`src/rtl/k2_ctrl_pkg.sv`:
```
// Shared types and default widths for the K2 run controller.
// The state encoding is visible on state_o, so its order is fixed here.
package k2_ctrl_pkg;

  localparam int ADDR_W_DEF = 4;
  localparam int INST_W_DEF = 8;
  localparam int CYC_W_DEF  = 16;

  typedef enum logic [2:0] {
    IDLE = 3'd0,
    LOAD = 3'd1,
    RUN  = 3'd2,
    STEP = 3'd3,
    HALT = 3'd4
  } state_t;

endpackage

```
`src/rtl/k2_prog_ram.sv`:
```
// K2 program store: synchronous write, asynchronous read, contents never reset.
// A read of the address being written returns the old word until the edge.
module k2_prog_ram #(
  parameter int ADDR_W = 4,
  parameter int INST_W = 8
) (
  input  logic              clk,
  input  logic              we,
  input  logic [ADDR_W-1:0] waddr,
  input  logic [INST_W-1:0] wdata,
  input  logic [ADDR_W-1:0] raddr,
  output logic [INST_W-1:0] rdata
);

  logic [INST_W-1:0] mem [2**ADDR_W];

  always_ff @(posedge clk) begin
    if (we) begin
      mem[waddr] <= wdata;
    end
  end

  assign rdata = mem[raddr];

endmodule

```
`src/rtl/k2_run_controller.sv`:
```
// K2 sequencer: owns the program RAM, byte-stream loader and core reset/enable.
// Define K2_BREAKPOINT_EN to add the single address breakpoint (bp_en/bp_addr/bp_hit).
module k2_run_controller
  import k2_ctrl_pkg::*;
#(
  parameter int ADDR_W = ADDR_W_DEF,
  parameter int INST_W = INST_W_DEF,
  parameter int CYC_W  = CYC_W_DEF
) (
  input  logic              clk,
  input  logic              rst,
  input  logic              load_start,
  input  logic              ld_valid,
  input  logic [INST_W-1:0] ld_data,
  output logic              ld_ready,
  input  logic              run_start,
  input  logic              halt_req,
  input  logic              step_req,
  input  logic [ADDR_W-1:0] ProgramAddress,
  output logic [INST_W-1:0] instruction_data,
  output logic              cpu_rst,
  output logic              cpu_en,
  output logic [2:0]        state_o,
`ifdef K2_BREAKPOINT_EN
  input  logic              bp_en,
  input  logic [ADDR_W-1:0] bp_addr,
  output logic              bp_hit,
`endif
  output logic [CYC_W-1:0]  cycle_count
);

  localparam logic [ADDR_W-1:0] PTR_LAST = '1;
  localparam logic [CYC_W-1:0]  CNT_MAX  = '1;

  state_t            state, state_next;
  logic [ADDR_W-1:0] wr_ptr;
  logic              ram_we;

  always_ff @(posedge clk or posedge rst) begin
    if (rst) begin
      state <= IDLE;
    end else begin
      state <= state_next;
    end
  end

`ifdef K2_BREAKPOINT_EN
  logic resume_mask;
  logic bp_trap;
`endif

  // Next state; a full 2^ADDR_W byte load ends the LOAD phase on its own.
  always_comb begin
    state_next = state;
`ifdef K2_BREAKPOINT_EN
    bp_trap = 1'b0;
`endif
    unique case (state)
      IDLE: begin
        if (load_start)     state_next = LOAD;
        else if (run_start) state_next = RUN;
      end
      LOAD: begin
        if (ld_valid && (wr_ptr == PTR_LAST)) state_next = IDLE;
      end
      RUN: begin
        if (load_start)    state_next = LOAD;
        else if (halt_req) state_next = HALT;
`ifdef K2_BREAKPOINT_EN
        else if (bp_en && (ProgramAddress == bp_addr) && !resume_mask) begin
          state_next = HALT;
          bp_trap    = 1'b1;
        end
`endif
      end
      STEP: state_next = HALT;
      HALT: begin
        if (load_start)     state_next = LOAD;
        else if (run_start) state_next = RUN;
        else if (step_req)  state_next = STEP;
      end
      default: state_next = IDLE;
    endcase
  end

  assign cpu_rst  = (state == IDLE) || (state == LOAD);
  assign cpu_en   = (state == RUN) || (state == STEP);
  assign ld_ready = (state == LOAD);
  assign state_o  = state;
  assign ram_we   = ld_ready && ld_valid;

  always_ff @(posedge clk or posedge rst) begin
    if (rst) begin
      wr_ptr <= '0;
    end else if ((state != LOAD) && (state_next == LOAD)) begin
      wr_ptr <= '0;
    end else if (ram_we) begin
      wr_ptr <= wr_ptr + 1'b1;
    end
  end

  // Counts enabled core cycles; only a fresh run from IDLE clears it.
  always_ff @(posedge clk or posedge rst) begin
    if (rst) begin
      cycle_count <= '0;
    end else if ((state == IDLE) && (state_next == RUN)) begin
      cycle_count <= '0;
    end else if (cpu_en && (cycle_count != CNT_MAX)) begin
      cycle_count <= cycle_count + 1'b1;
    end
  end

`ifdef K2_BREAKPOINT_EN
  // The first RUN cycle after HALT skips the compare so a resume is not re-trapped.
  always_ff @(posedge clk or posedge rst) begin
    if (rst) begin
      resume_mask <= 1'b0;
      bp_hit      <= 1'b0;
    end else begin
      resume_mask <= (state == HALT) && (state_next == RUN);
      if (bp_trap) begin
        bp_hit <= 1'b1;
      end else if ((state == HALT) && (state_next != HALT)) begin
        bp_hit <= 1'b0;
      end
    end
  end
`endif

  k2_prog_ram #(
    .ADDR_W(ADDR_W),
    .INST_W(INST_W)
  ) u_ram (
    .clk  (clk),
    .we   (ram_we),
    .waddr(wr_ptr),
    .wdata(ld_data),
    .raddr(ProgramAddress),
    .rdata(instruction_data)
  );

endmodule
```
`config.mk`:
```
export PLATFORM = ihp-sg13g2
export DESIGN_NAME = k2_run_controller
export DESIGN_NICKNAME = d
export VERILOG_FILES = /design/src/rtl/k2_ctrl_pkg.sv /design/src/rtl/k2_prog_ram.sv /design/src/rtl/k2_run_controller.sv
export SDC_FILE = /design/constraint.sdc
export NUM_CORES = 1
export LEC_CHECK = 0
export BUFFER_PORTS_ARGS = -buffer_cell sg13g2_buf_4
export CAP_MARGIN = 20
export CELL_PAD_IN_SITES_DETAIL_PLACEMENT = 0
export CELL_PAD_IN_SITES_GLOBAL_PLACEMENT = 2
export CORE_MARGIN = 24
export CORE_UTILIZATION = 35
export CTS_BUF_LIST = sg13g2_buf_16
export CTS_CLUSTER_DIAMETER = 80
export DETAILED_ROUTE_END_ITERATION = 10
export PLACE_DENSITY_LB_ADDON = 0.1
export SYNTH_ARGS = -nofsm -noshare
export SYNTH_HDL_FRONTEND = slang
export SYNTH_SLANG_ARGS = --single-unit
```
`constraint.sdc`:
```
create_clock -name clk -period 1.6 [get_ports clk]
set_input_delay 0 -clock clk [delete_from_list [all_inputs] [get_ports clk]]
set_output_delay 0 -clock clk [all_outputs]
set_load 0.01 [all_outputs]
```
## Yosys cells after proc, flatten, opt, wreduce, memory -nomap -nowiden

Memory sizes are Yosys's and may differ from the RTL's.
Cells that the tools add are included.
Widths: inputs -> output; s select.

- Word-level logic and storage cells: 40
- RAM bits: 128
- Memories kept: 1
- Output and inout port bits: 30
- Register bits: 23

- Reductions and logical operators: 10
- Multiplexer cells: 15
- Eq/ne operators: 9
- Add/sub/neg operators: 2

Memory list:

| memory | depth | bits a word | rd ports | clocked after memory_dff | write ports | line | text |
|---|---|---|---|---|---|---|---|
| u_ram.mem | 16 | 8 | 1 | 0 | 1 | k2_prog_ram.sv:15 | `logic [INST_W-1:0] mem [2**ADDR_W];` |

Operators by type and width:

| cell | count |
|---|---|
| $mux 16 | 2 |
| $mux 3 | 8 |
| $add 16x1->16 const B | 1 |
| $ne 16x16->1 const B | 1 |
| $pmux 3 s5 | 1 |
| $eq 3x2->1 const B | 3 |
| $mux 4 | 2 |
| $eq 3x1->1 const B | 2 |
| $logic_and 1x1->1 | 5 |
| $add 4x1->4 const B | 1 |
| $eq 4x4->1 const B | 1 |
| $reduce_bool 2->1 | 2 |
| $eq 3x3->1 const B | 1 |
| $logic_not 3->1 | 1 |
| $ne 3x1->1 const B | 1 |
| $logic_or 1x1->1 | 2 |
| $mux 1 | 2 |

## Longest topological paths before layout

Gate-level depths: netlist (run 1).

- Depth after elaboration: 7
- Depth in mapped cells: 8

## Modules after synthesis

From an unflattened synthesis (run 1), not the netlist that was laid out.

- Cell total of the unflattened synthesis: 526
- Area total of the unflattened synthesis: 13166.5 um^2

Modules (own cells, without submodules):

| module | cells each | area an instance (um^2) | instances |
|---|---|---|---|
| k2_prog_ram | 386 | 10922.1 | 1 |
| k2_run_controller | 140 | 2244.4 | 1 |

## Worst setup path before layout (run 1)

No wires, ideal clock.

- Path kind: reg-to-reg
- Start: register state[1], in the netlist state_o[1]
- End: memory u_ram.mem[15][0]
- Stages on the path, launching flop included: 9
- Arrival: 1072 ps
- Slack: 406 ps
- Required time: 1478 ps
- Path buffers: 3
- Setup time: 122 ps
- Cells stage by stage: dfrbpq_1 > or2_1 > buf_2 > inv_4 > nand4_1 > buf_2 > nor3_1 > buf_4 > mux2_1

- Word-level cells in the longest chain between the ends: 4

Ends and longest elaborated chain:

| element | line | text |
|---|---|---|
| start: declaration | k2_run_controller.sv:35 | `state_t state, state_next;` |
| start signal: assignment | k2_run_controller.sv:43 | `state <= state_next;` |
| $eq 3x1->1 | k2_run_controller.sv:88 | `assign ld_ready = (state == LOAD);` |
| $logic_and 1x1->1 | k2_run_controller.sv:90 | `assign ram_we = ld_ready && ld_valid;` |
| $mux 1 | k2_prog_ram.sv:18 | `if (we) begin` |
| $mux 1 (not written as such) | k2_prog_ram.sv:19 | `mem[waddr] <= wdata;` |
| end: declaration | k2_prog_ram.sv:15 |  |

No other way between the ends.

## Worst setup path after layout (run 1)

- Start: register state[2], in the netlist state_o[2]
- End: register state[2], in the netlist state_o[2]

- Word-level cells in the longest chain between the ends: 4
- Elaborated cells between the ends (all ways): 14

Ends and longest elaborated chain:

| element | line | text |
|---|---|---|
| $mux 3 | k2_run_controller.sv:80 | `else if (step_req) state_next = STEP;` |
| $mux 3 | k2_run_controller.sv:79 | `else if (run_start) state_next = RUN;` |
| $mux 3 | k2_run_controller.sv:78 | `if (load_start) state_next = LOAD;` |
| $pmux 3 s5 (*) | k2_run_controller.sv:58 | `unique case (state)` |
| via state_next[2] | k2_run_controller.sv:35 |  |

Mark *: on every way through the listed nets, which the timed path passes. The rest lies on a longest branch.
A chain may end at the register's enable or synchronous reset.

==> results.toml, run 1 <==
[die]
core_um2 = 36600
start_util_pct = 35.9
nWellTaps = 0
die_w_um = 242
die_h_um = 242
pin_count = 49
num_rows = 50
dieArea_um2 = 58400

[sta]
worstMarginPinSlew_ns = 0.368
max_freq_mhz = 683
slew_violations = 0
fin_crit_sh_pct = 91.5
skew_ns = 0.0183
rsz0062_at_grt = "no"
finalHoldViolations = 0
finalSetupViolCount = 0
finalSetupTns_ns = 0
period_minus_slack_ns = 1.46
slew_headroom_pct = 85.3
drv_fanout = 1

[setup_path]
critPathMaxFanout = 7
reg2reg_from = "state_o[2]"
crit_path_cell_trace = "nand2b_1 -> inv_1 -> buf_1 -> a22oi_1 -> o21ai_1 -> dlygate4sd3_1"
cp-start-kind = "flop"
slowest_delay_ns = 0.39
rr_worst_depth = 6
critPathKind = "reg -> reg"
r2r_slack_ns = 0.14
cpMaxStageDelayCell = "dlygate4sd3_1"
critPathArrivalTime_ns = 1.62
r2r-end = "state_o[2]"
crit_path_end_kind = "flop"
cp_data_required_time_ns = 1.76

[global_route]
grt_util_metal3_pct = 9.60
first_global_vias = 5080
overflow = 0
grt_pass1_wl_um = 37700
antenna_found_initial = 0
grt-busiest-layer = "Metal2"
gr-usage-metal4_pct = 0
grt_max_degree = 17
track_usage_pct = 5.84
use_metal2_pct = 14.2

[placement]
io_buffer_count = 48
place_area_um2 = 14800
gp_congestion = 0.504
dp_hpwl_um = 17500
dp_cells = 703

[power_and_ir_drop]
p_clk_share_pct = 42.1
intPower_uw = 11700
swShare_pct = 17.6
ir_worst_vdd_v = 0.0109
leakage_uw = 1.35
p_switching_uw = 2510
sequentialPowerShare_pct = 46.5
pwr-share-comb_pct = 11.3
power_density_nw_per_um2 = 828

[routing]
vias = 4507
drc = 0
drt_iter0_markers = 190
routedWlPerCell_um = 32.3
via_per_inst = 5.83
route.final.wire_length_um = 25000
firstDrtPassIters = 4
drt.antenna.violating_nets = 0

[logic_synthesis]
synth_common_cells = "dfrbpq_1 (151), mux2_1 (133), mux4_1 (40)"
ys_warn_count = 1
netlist_instances = 522
ys_ff_latch = 151
synth_top_area_share_pct = 56.3
synth_area_um2 = 13100
synthTopCellsByArea = "dfrbpq_1 (56%), mux2_1 (18%), mux4_1 (12%)"
syn_area_per_cell_um2 = 25.2
seq_area_frac_synth_pct = 56.3
synth_flop_cell = "dfrbpq_1"
synthDistinctLibCells = 34
synth_top_area_cell = "dfrbpq_1"
synth.most_common_cell = "dfrbpq_1"

[cells_and_area]
num-fill-cells = 2022
layoutNonFillerInstCount = 773
fin_area_um2 = 17200
area_growth_pct = 31.1
diodes = 0
nets = 785
drive_gt1_share_pct = 15.7
fin_util_pct = 47.1

[clocking]
cts_root_buffer = "buf_16"
insertion_delay_ns = 0.30
numCtsBuffers = 49
clkTransAtPathRegs_ns = 0.02
cts_setup_buffers = 0
clock_tree.buffer_depth = 3
htreeDepth = 5
cts_tree = "built"
cts_sinks = 151

[worst_hold_path]
min_from = "run_start"
worstHoldPathType = "in -> reg"
min_to = "state_o[0]"
hold_depth = 4

[outcome]
failed_checks = "fanout limit"
run_status = "complete, but fails checks"

[flow_run]
drv_cap = 0
## cells in the final DEF, fill, tap and decap left out, types with 3 or more instances in the layout
cell | synthesis | final
inv_1 | 15 | 24
a22oi_1 | 3 | 3
nor4_2 | 3 | 3
nor3_1 | 6 | 6
tiehi | 1 | 128
nand4_1 | 4 | 4
mux4_1 | 40 | 40
buf_4 | 4 | 49
o21ai_1 | 9 | 9
xnor2_1 | 4 | 4
a21oi_1 | 11 | 11
buf_1 | 27 | 46
dfrbpq_1 | 151 | 151
nand2b_1 | 3 | 3
nor2_1 | 17 | 17
nor2b_1 | 6 | 6
nand2_1 | 18 | 18
and2_1 | 10 | 10
buf_16 | 0 | 49
mux2_1 | 133 | 133
dlygate4sd3_1 | 0 | 12
buf_2 | 25 | 15
nor4_1 | 7 | 7
nand3_1 | 9 | 9
## power groups by stage
stage | combinational (uW) | sequential [uW] | clock [uW]
finish | 1620 | 6630 | 6010
global route | 1780 | 6710 | 6270
CTS | 1650 | 6650 | 6070
detailed placement | 1610 | 6680 | 0
global placement | 1600 | 6650 | 0
floorplan | 1160 | 6560 | 0
## worst max-delay path: cells and delay by family, from the launching register on
family                 cells  cell delay (ns)
buffers and inverters      3             0.72
AOI/OAI and AO/OA          2             0.21
and+or+nand+nor            1             0.20
DFF                        1             0.21
## what timing repair did
action	CTS	global route
gates resized for setup	0	0
hold buffers	12	0
endpoints found under the hold margin	18	0
## cell type report
type	count	area, um^2	area share (%)
Multi-Input combinational cell	298	5160	29.9
Inverter	16	92.5	0.537
Clock buffer	49	2220	12.9
Clock inverter	9	49.0	0.284
Tie cell	128	929	5.39
Sequential cell	151	7400	42.9
Timing Repair Buffer	122	1380	7.99
## how the worst max path moves through the flow
| stage | from | to | slack (ns) | cells past startpoint |
|---|---|---|---|---|
| 6_report | state_o[2] | state_o[2] | 0.14 | 6 |
| 2_1_floorplan | state_o[1] | u_ram.mem[15][0] | 0.41 | 8 |
| 3_3_place_gp | state_o[1] | u_ram.mem[15][2] | 0.19 | 6 |
| 4_1_cts | state_o[2] | state_o[2] | 0.14 | 6 |
| 3_5_place_dp | state_o[2] | u_ram.mem[15][2] | 0.15 | 6 |
| 5_1_grt | state_o[2] | state_o[2] | 0.01 | 6 |
## logic make-up after synthesis
group | share of synthesized area [%]
flip-flops | 56.3
AND/OR/NAND/NOR | 6.80
XOR/XNOR | 0.442
buffers and inverters | 4.36
multiplexers | 30.0
other | 0.0552
AO/OA/AOI/OAI | 2.06
## layer usage
metal	part of all wire, %	wire length [um]
Metal2	53	13300
Metal3	46	11400
Metal5	0	0
Metal4	0.98	244
## per-stage QoR
stage / setup WS [ns] / hold WS, ns / power [uW]
after CTS: 0.142 / 0.0138 / 14400
final: 0.135 / 0.0383 / 14300
after floorplan: 0.406 / 0.0816 / 7720
after global routing: 0.00970 / 0.0297 / 14800
after global placement: 0.186 / 0.166 / 8250
after detailed placement: 0.148 / 0.172 / 8290
## sequential cells by signal (all words and copies together), names as in the netlist
| register | count |
|---|---|
| wr_ptr | 4 |
| state_o | 3 |
| cycle_count | 16 |
| u_ram.mem | 128 |
Note: power is estimated with default switching activity, not from simulation.
==> inputs of run 2 (changes only) <==
--- a/config.mk
+++ b/config.mk
@@ -5,6 +5,7 @@
 export SDC_FILE = /design/constraint.sdc
 export NUM_CORES = 1
 export LEC_CHECK = 0
+export ABC_AREA = 1
 export BUFFER_PORTS_ARGS = -buffer_cell sg13g2_buf_4
 export CAP_MARGIN = 20
 export CELL_PAD_IN_SITES_DETAIL_PLACEMENT = 0
==> results.toml, run 2 <==
[routing]
drt_iter0_markers = 241
vias = 6487
drt.antenna.violating_nets = 0
firstDrtPassIters = 4
routedWlPerCell_um = 25.5
via_per_inst = 5.48
drc = 0
route.final.wire_length_um = 30100

[cells_and_area]
largest_reg_flops = 128
diodes = 0
layout_commonest_cell = "o21ai_1"
multi_input_area_um2 = 5180
layoutNonFillerInstCount = 1183
num-fill-cells = 2266
top_regs = "u_ram.mem: 128 flops, cycle_count: 16 flops, wr_ptr: 4 flops"
nets = 1195
largest-register = "u_ram.mem"
seq_area_um2 = 7400
layout_common_cells = "o21ai_1 (180), nand2_1 (175), dfrbpq_1 (151), tiehi (128), inv_1 (100)"
area_growth_pct = 32.7
drive_gt1_share_pct = 11.8

[power_and_ir_drop]
pwr-share-comb_pct = 12.0
power_density_nw_per_um2 = 804
power.total_uw = 14500
swShare_pct = 20.3
ir_worst_vdd_v = 0.0395
sequentialPowerShare_pct = 46.2
p_clk_share_pct = 41.8
p_switching_uw = 2930
intPower_uw = 11500
leakage_uw = 1.35

[setup_path]
cpMaxStageDelayCell = "dlygate4sd3_1"
crit_path_end_kind = "flop"
critPathBufInv = 3
startpoint = "state_o[0]"
critPathMaxFanout = 5
cp-start-kind = "flop"
critPathKind = "reg -> reg"
cp_data_required_time_ns = 1.77
r2r_slack_ns = 0.12
crit_path_cell_trace = "buf_1 -> nor3_2 -> nand3_1 -> dlygate4sd3_1 -> nand3_1 -> dlygate4sd3_1"
rr_worst_depth = 6
cp_top_family = "buffers and inverters"
slowest_delay_ns = 0.42
reg2reg_from = "state_o[0]"
critPathArrivalTime_ns = 1.64
crit_cells = 6

[logic_synthesis]
synth_area_um2 = 13600
ys_ff_latch = 151
synth.most_common_cell = "o21ai_1"
synth_top_area_cell = "dfrbpq_1"
synth_flop_cell = "dfrbpq_1"
synth-xor-area-share_pct = 0.428
syn_area_per_cell_um2 = 15.2
synthDistinctLibCells = 27
synth_common_cells = "o21ai_1 (180), nand2_1 (175), dfrbpq_1 (151)"
synth_top_area_share_pct = 54.6
seq_area_frac_synth_pct = 54.6
ys_warn_count = 1
synth-compound-area-share_pct = 16.0
synth_mux_area_share_pct = 0
netlist_instances = 890
synthTopCellsByArea = "dfrbpq_1 (55%), o21ai_1 (12%), nand2_1 (9.4%)"
synth_comb_area_leader = "simple AND/OR/NAND/NOR gates"
yosys.area_share.simple_pct = 21.8

[worst_hold_path]
worstHoldPathType = "in -> reg"
min_from = "run_start"
hold_depth = 6

[global_route]
track_usage_pct = 6.81
first_global_vias = 6782
grt_pass1_wl_um = 45700
antenna_found_initial = 0
grt_max_degree = 17
overflow = 0

[clocking]
htreeDepth = 5
clkTransAtPathRegs_ns = 0.02
cts_tree = "built"
clock_tree.buffer_depth = 3
insertion_delay_ns = 0.29
cts_sinks = 151
cts_root_buffer = "buf_16"
numCtsBuffers = 49

[sta]
slew_headroom_pct = 85.7
finalSetupViolCount = 0
worst_slack_ns = 0.125
worstMarginPinSlew_ns = 0.358
drv_fanout = 1
finalHoldViolations = 0
max_freq_mhz = 678
fin_crit_sh_pct = 92.2
skew_ns = 0.00393
slew_violations = 0
holdWs_ns = 0.0473
period_minus_slack_ns = 1.48

[flow_run]
drv_cap = 0

[die]
nWellTaps = 0
pin_count = 49
num_rows = 51
dieArea_um2 = 59900
start_util_pct = 35.8
core_um2 = 37800
die_h_um = 245
die_w_um = 245

[placement]
dp_cells = 1108
gp_congestion = 0.487
pre_cts_slack_ns = 0.139
dp_hpwl_um = 22900
io_buffer_count = 48

[outcome]
failed_checks = "fanout limit"
run_status = "complete, but fails checks"
## run 2: cell count changes in the layout (fill, tap and decap cells not counted), sizes merged, moves of 8 or more
cell / change
a21oi: +41
and2: -8
buf: +39
inv: +75
mux2: -133
mux4: -40
nand2: +173
nand2b: +22
nand3: +74
nand4: +11
nor4: -10
o21ai: +171
## run 2: cell type report
class	instances	share of cell area (%)
flip-flops and latches	151	41.1
inverters	91	2.75
repair buffers	162	9.48
clock inverters	9	0.272
multi-input cells	593	28.8
clock buffers	49	12.4
tie cells	128	5.17
## run 2: path summary, 6_finish.rpt
| check | endpoint |
|---|---|
| max | state_o[0] |
| min | state_o[2] |
| max reg2reg | state_o[0] |
| min reg2reg | u_ram.mem[1][7] |
| max in group asynchronous | cycle_count[2] |
| min in group asynchronous | cycle_count[9] |
## run 2: power groups by stage
| stage | Combinational [uW] | Clock (uW) | Sequential (uW) |
|---|---|---|---|
| final | 1740 | 6040 | 6680 |
| after global routing | 1980 | 6280 | 6750 |
| after CTS | 1730 | 6090 | 6690 |
| after detailed placement | 1670 | 0 | 6720 |
| after global placement | 1670 | 0 | 6710 |
| after floorplan | 1030 | 0 | 6650 |
## run 2: repair_timing
action	CTS	global route
endpoints found under the setup margin	0	14
setup buffers	0	4
hold endpoints to repair	11	0
resized for setup	0	4
hold buffers	13	0
## run 2: worst reg2reg max path, stage by stage, from the launching register on
cell and delay [ns]:
dfrbpq_1 0.17, buf_1 0.12, nor3_2 0.14, nand3_1 0.10
dlygate4sd3_1 0.42, nand3_1 0.05, dlygate4sd3_1 0.36
## run 2: per-layer routing
metal	GRT usage, %	up-vias	wire length [um]
Metal1	-	3526	-
Metal2	15.3	2903	15100
Metal3	12.2	56	14800
Metal4	0	2	229
Metal5	0	-	7
## run 2: kinds of logic after synthesis
kind of cell,after synthesis
buf+inv,145
xor+xnor,4
simple gates,352
compound gates,237
flops,151
other cells,1
## run 2: through the flow
| stage | util (%) | TNS (ns) | cell area (um^2) |
|---|---|---|---|
| after floorplan | - | 0 | 14500 |
| after global placement | 40.8 | 0 | 15400 |
| after detailed placement | 40.8 | 0 | 15400 |
| after CTS | 47.3 | 0 | 17900 |
| after global routing | 47.5 | -0.00705 | 18000 |
| final | 47.5 | 0 | 18000 |
==> inputs of run 3 (changes only) <==
==> constraint.sdc (replaced) <==
create_clock -name clk -period 1.79 [get_ports clk]
set_input_delay 0 -clock clk [delete_from_list [all_inputs] [get_ports clk]]
set_output_delay 0 -clock clk [all_outputs]
set_load 0.01 [all_outputs]
==> results.toml, run 3 (synthesized netlist as in run 2, its figures left out) <==
[outcome]
run_status = "complete, but fails checks"
failed_checks = "fanout limit"

[sta]
worst_slack_ns = 0.264
period_minus_slack_ns = 1.53
finalSetupViolCount = 0
slew_headroom_pct = 81.0
max_freq_mhz = 655
rsz0062_at_grt = "no"
fin_crit_sh_pct = 85.2
drv_fanout = 1
finalHoldViolations = 0
worstMarginPinSlew_ns = 0.477
slew_violations = 0
skew_ns = 0.00324
finalSetupTns_ns = 0

[setup_path]
reg2reg_from = "state_o[1]"
critPathMaxFanout = 8
slowest_delay_ns = 0.24
crit_path_cell_trace = "nor2_1 -> nand2_1 -> inv_1 -> nand2_2 -> nor3_2 -> nand2_2 -> buf_1 -> o21ai_1"
cpMaxStageDelayCell = "nand2_2"
worstSetupEndpoint = "u_ram.mem[8][1]"
critPathKind = "reg -> reg"
cp_data_required_time_ns = 1.94
cp_top_family = "simple AND/OR/NAND/NOR gates"
cp-start-kind = "flop"
crit_cells = 8
critPathArrivalTime_ns = 1.67
critPathBufInv = 2
crit_path_end_kind = "flop"
rr_worst_depth = 8
crit_top_cell = "nand2_2"
startpoint = "state_o[1]"
r2r_slack_ns = 0.26
r2r-end = "u_ram.mem[8][1]"

[cells_and_area]
fin_area_um2 = 17900
largest-register = "u_ram.mem"
top_regs = "u_ram.mem: 128 flops, cycle_count: 16 flops, wr_ptr: 4 flops"
layout_commonest_cell = "o21ai_1"
diodes = 0
nets = 1188
largest_reg_flops = 128
fin_util_pct = 47.3
drive_gt1_share_pct = 10.9
area_growth_pct = 32.0
layout_common_cells = "o21ai_1 (180), nand2_1 (175), dfrbpq_1 (151), tiehi (128), inv_1 (100)"

[power_and_ir_drop]
ir_worst_vdd_v = 0.0184
power.total_uw = 12800
leakage_uw = 1.35
power_density_nw_per_um2 = 718

[die]
start_util_pct = 35.8
die_w_um = 245
die_h_um = 245
pin_count = 49
num_rows = 51
dieArea_um2 = 59900
core_um2 = 37800
nWellTaps = 0

[clocking]
htreeDepth = 5
cts_setup_buffers = 0
clkTransAtPathRegs_ns = 0.02
clock_tree.buffer_depth = 3
insertion_delay_ns = 0.28
numCtsBuffers = 49
cts_sinks = 151
cts_root_buffer = "buf_16"
cts_tree = "built"

[global_route]
grt_max_degree = 17
grt_pass1_wl_um = 45100
overflow = 0
first_global_vias = 6707
track_usage_pct = 6.63
antenna_found_initial = 0

[routing]
firstDrtPassIters = 4
via_per_inst = 5.40
route.final.wire_length_um = 29200
vias = 6354
drt.antenna.violating_nets = 0
drc = 0
routedWlPerCell_um = 24.8
drt_iter0_markers = 226

[placement]
io_buffer_count = 48
dp_hpwl_um = 22300
gp_congestion = 0.481
pre_cts_slack_ns = 0.278
place_area_um2 = 15400

[worst_hold_path]
worstHoldPathType = "in -> reg"

[flow_run]
drv_cap = 0
-- run 3: tightest hold or removal path: cells and delay by family --
kind | cells | cell delay (ns)
AND/OR/NAND/NOR | 3 | 0.16
buffers and inverters | 2 | 0.12
-- run 3: power breakdown --
group / internal, uW / switching, uW / total [uW]
Clock: 3970 / 1410 / 5390
Sequential: 5660 / 319 / 5980
Combinational: 633 / 843 / 1480
Total: 10300 / 2580 / 12800
-- run 3: per-layer routing --
| metal | part of all wire [%] | track usage, % | up-vias | wire length (um) |
|---|---|---|---|---|
| Metal1 | - | - | 3508 | - |
| Metal2 | 51 | 15.1 | 2807 | 14800 |
| Metal3 | 49 | 11.7 | 39 | 14200 |
| Metal4 | 0.71 | 0 | 0 | 207 |
| Metal5 | 0 | 0 | - | 0 |
-- run 3: what timing repair did --
item,4_1_cts,5_1_grt
gates resized for setup,0,0
hold buffers,14,0
hold endpoints to repair,13,0
-- run 3: how the worst min path moves through the flow --
stage                          start          endpoint  slack (ns)  depth (start not counted)
final                       ld_valid         wr_ptr[0]        0.03                          5
after global routing        ld_valid         wr_ptr[0]        0.03                          5
after CTS                  run_start        state_o[2]       0.002                          6
after detailed placement  ld_data[3]  u_ram.mem[15][3]        0.17                          3
after global placement    ld_data[3]  u_ram.mem[15][3]        0.17                          3
after floorplan           load_start         wr_ptr[1]        0.08                          1
-- run 3: area by class of cell --
cell class / count / area (um^2)
clock inverters: 9 / 49.0
flip-flops and latches: 151 / 7400
clock buffers: 49 / 2220
inverters: 91 / 495
multi-input cells: 593 / 5180
repair buffers: 155 / 1620
fillers: 2308 / 20000
tie cells: 128 / 929
-- run 3: per-stage QoR --
stage,instances,hold slack (ns)
floorplan,1017,0.0840
finish,1176,0.0337
detailed placement,1104,0.173
global placement,1104,0.170
CTS,1176,0.00195
global route,1176,0.0323
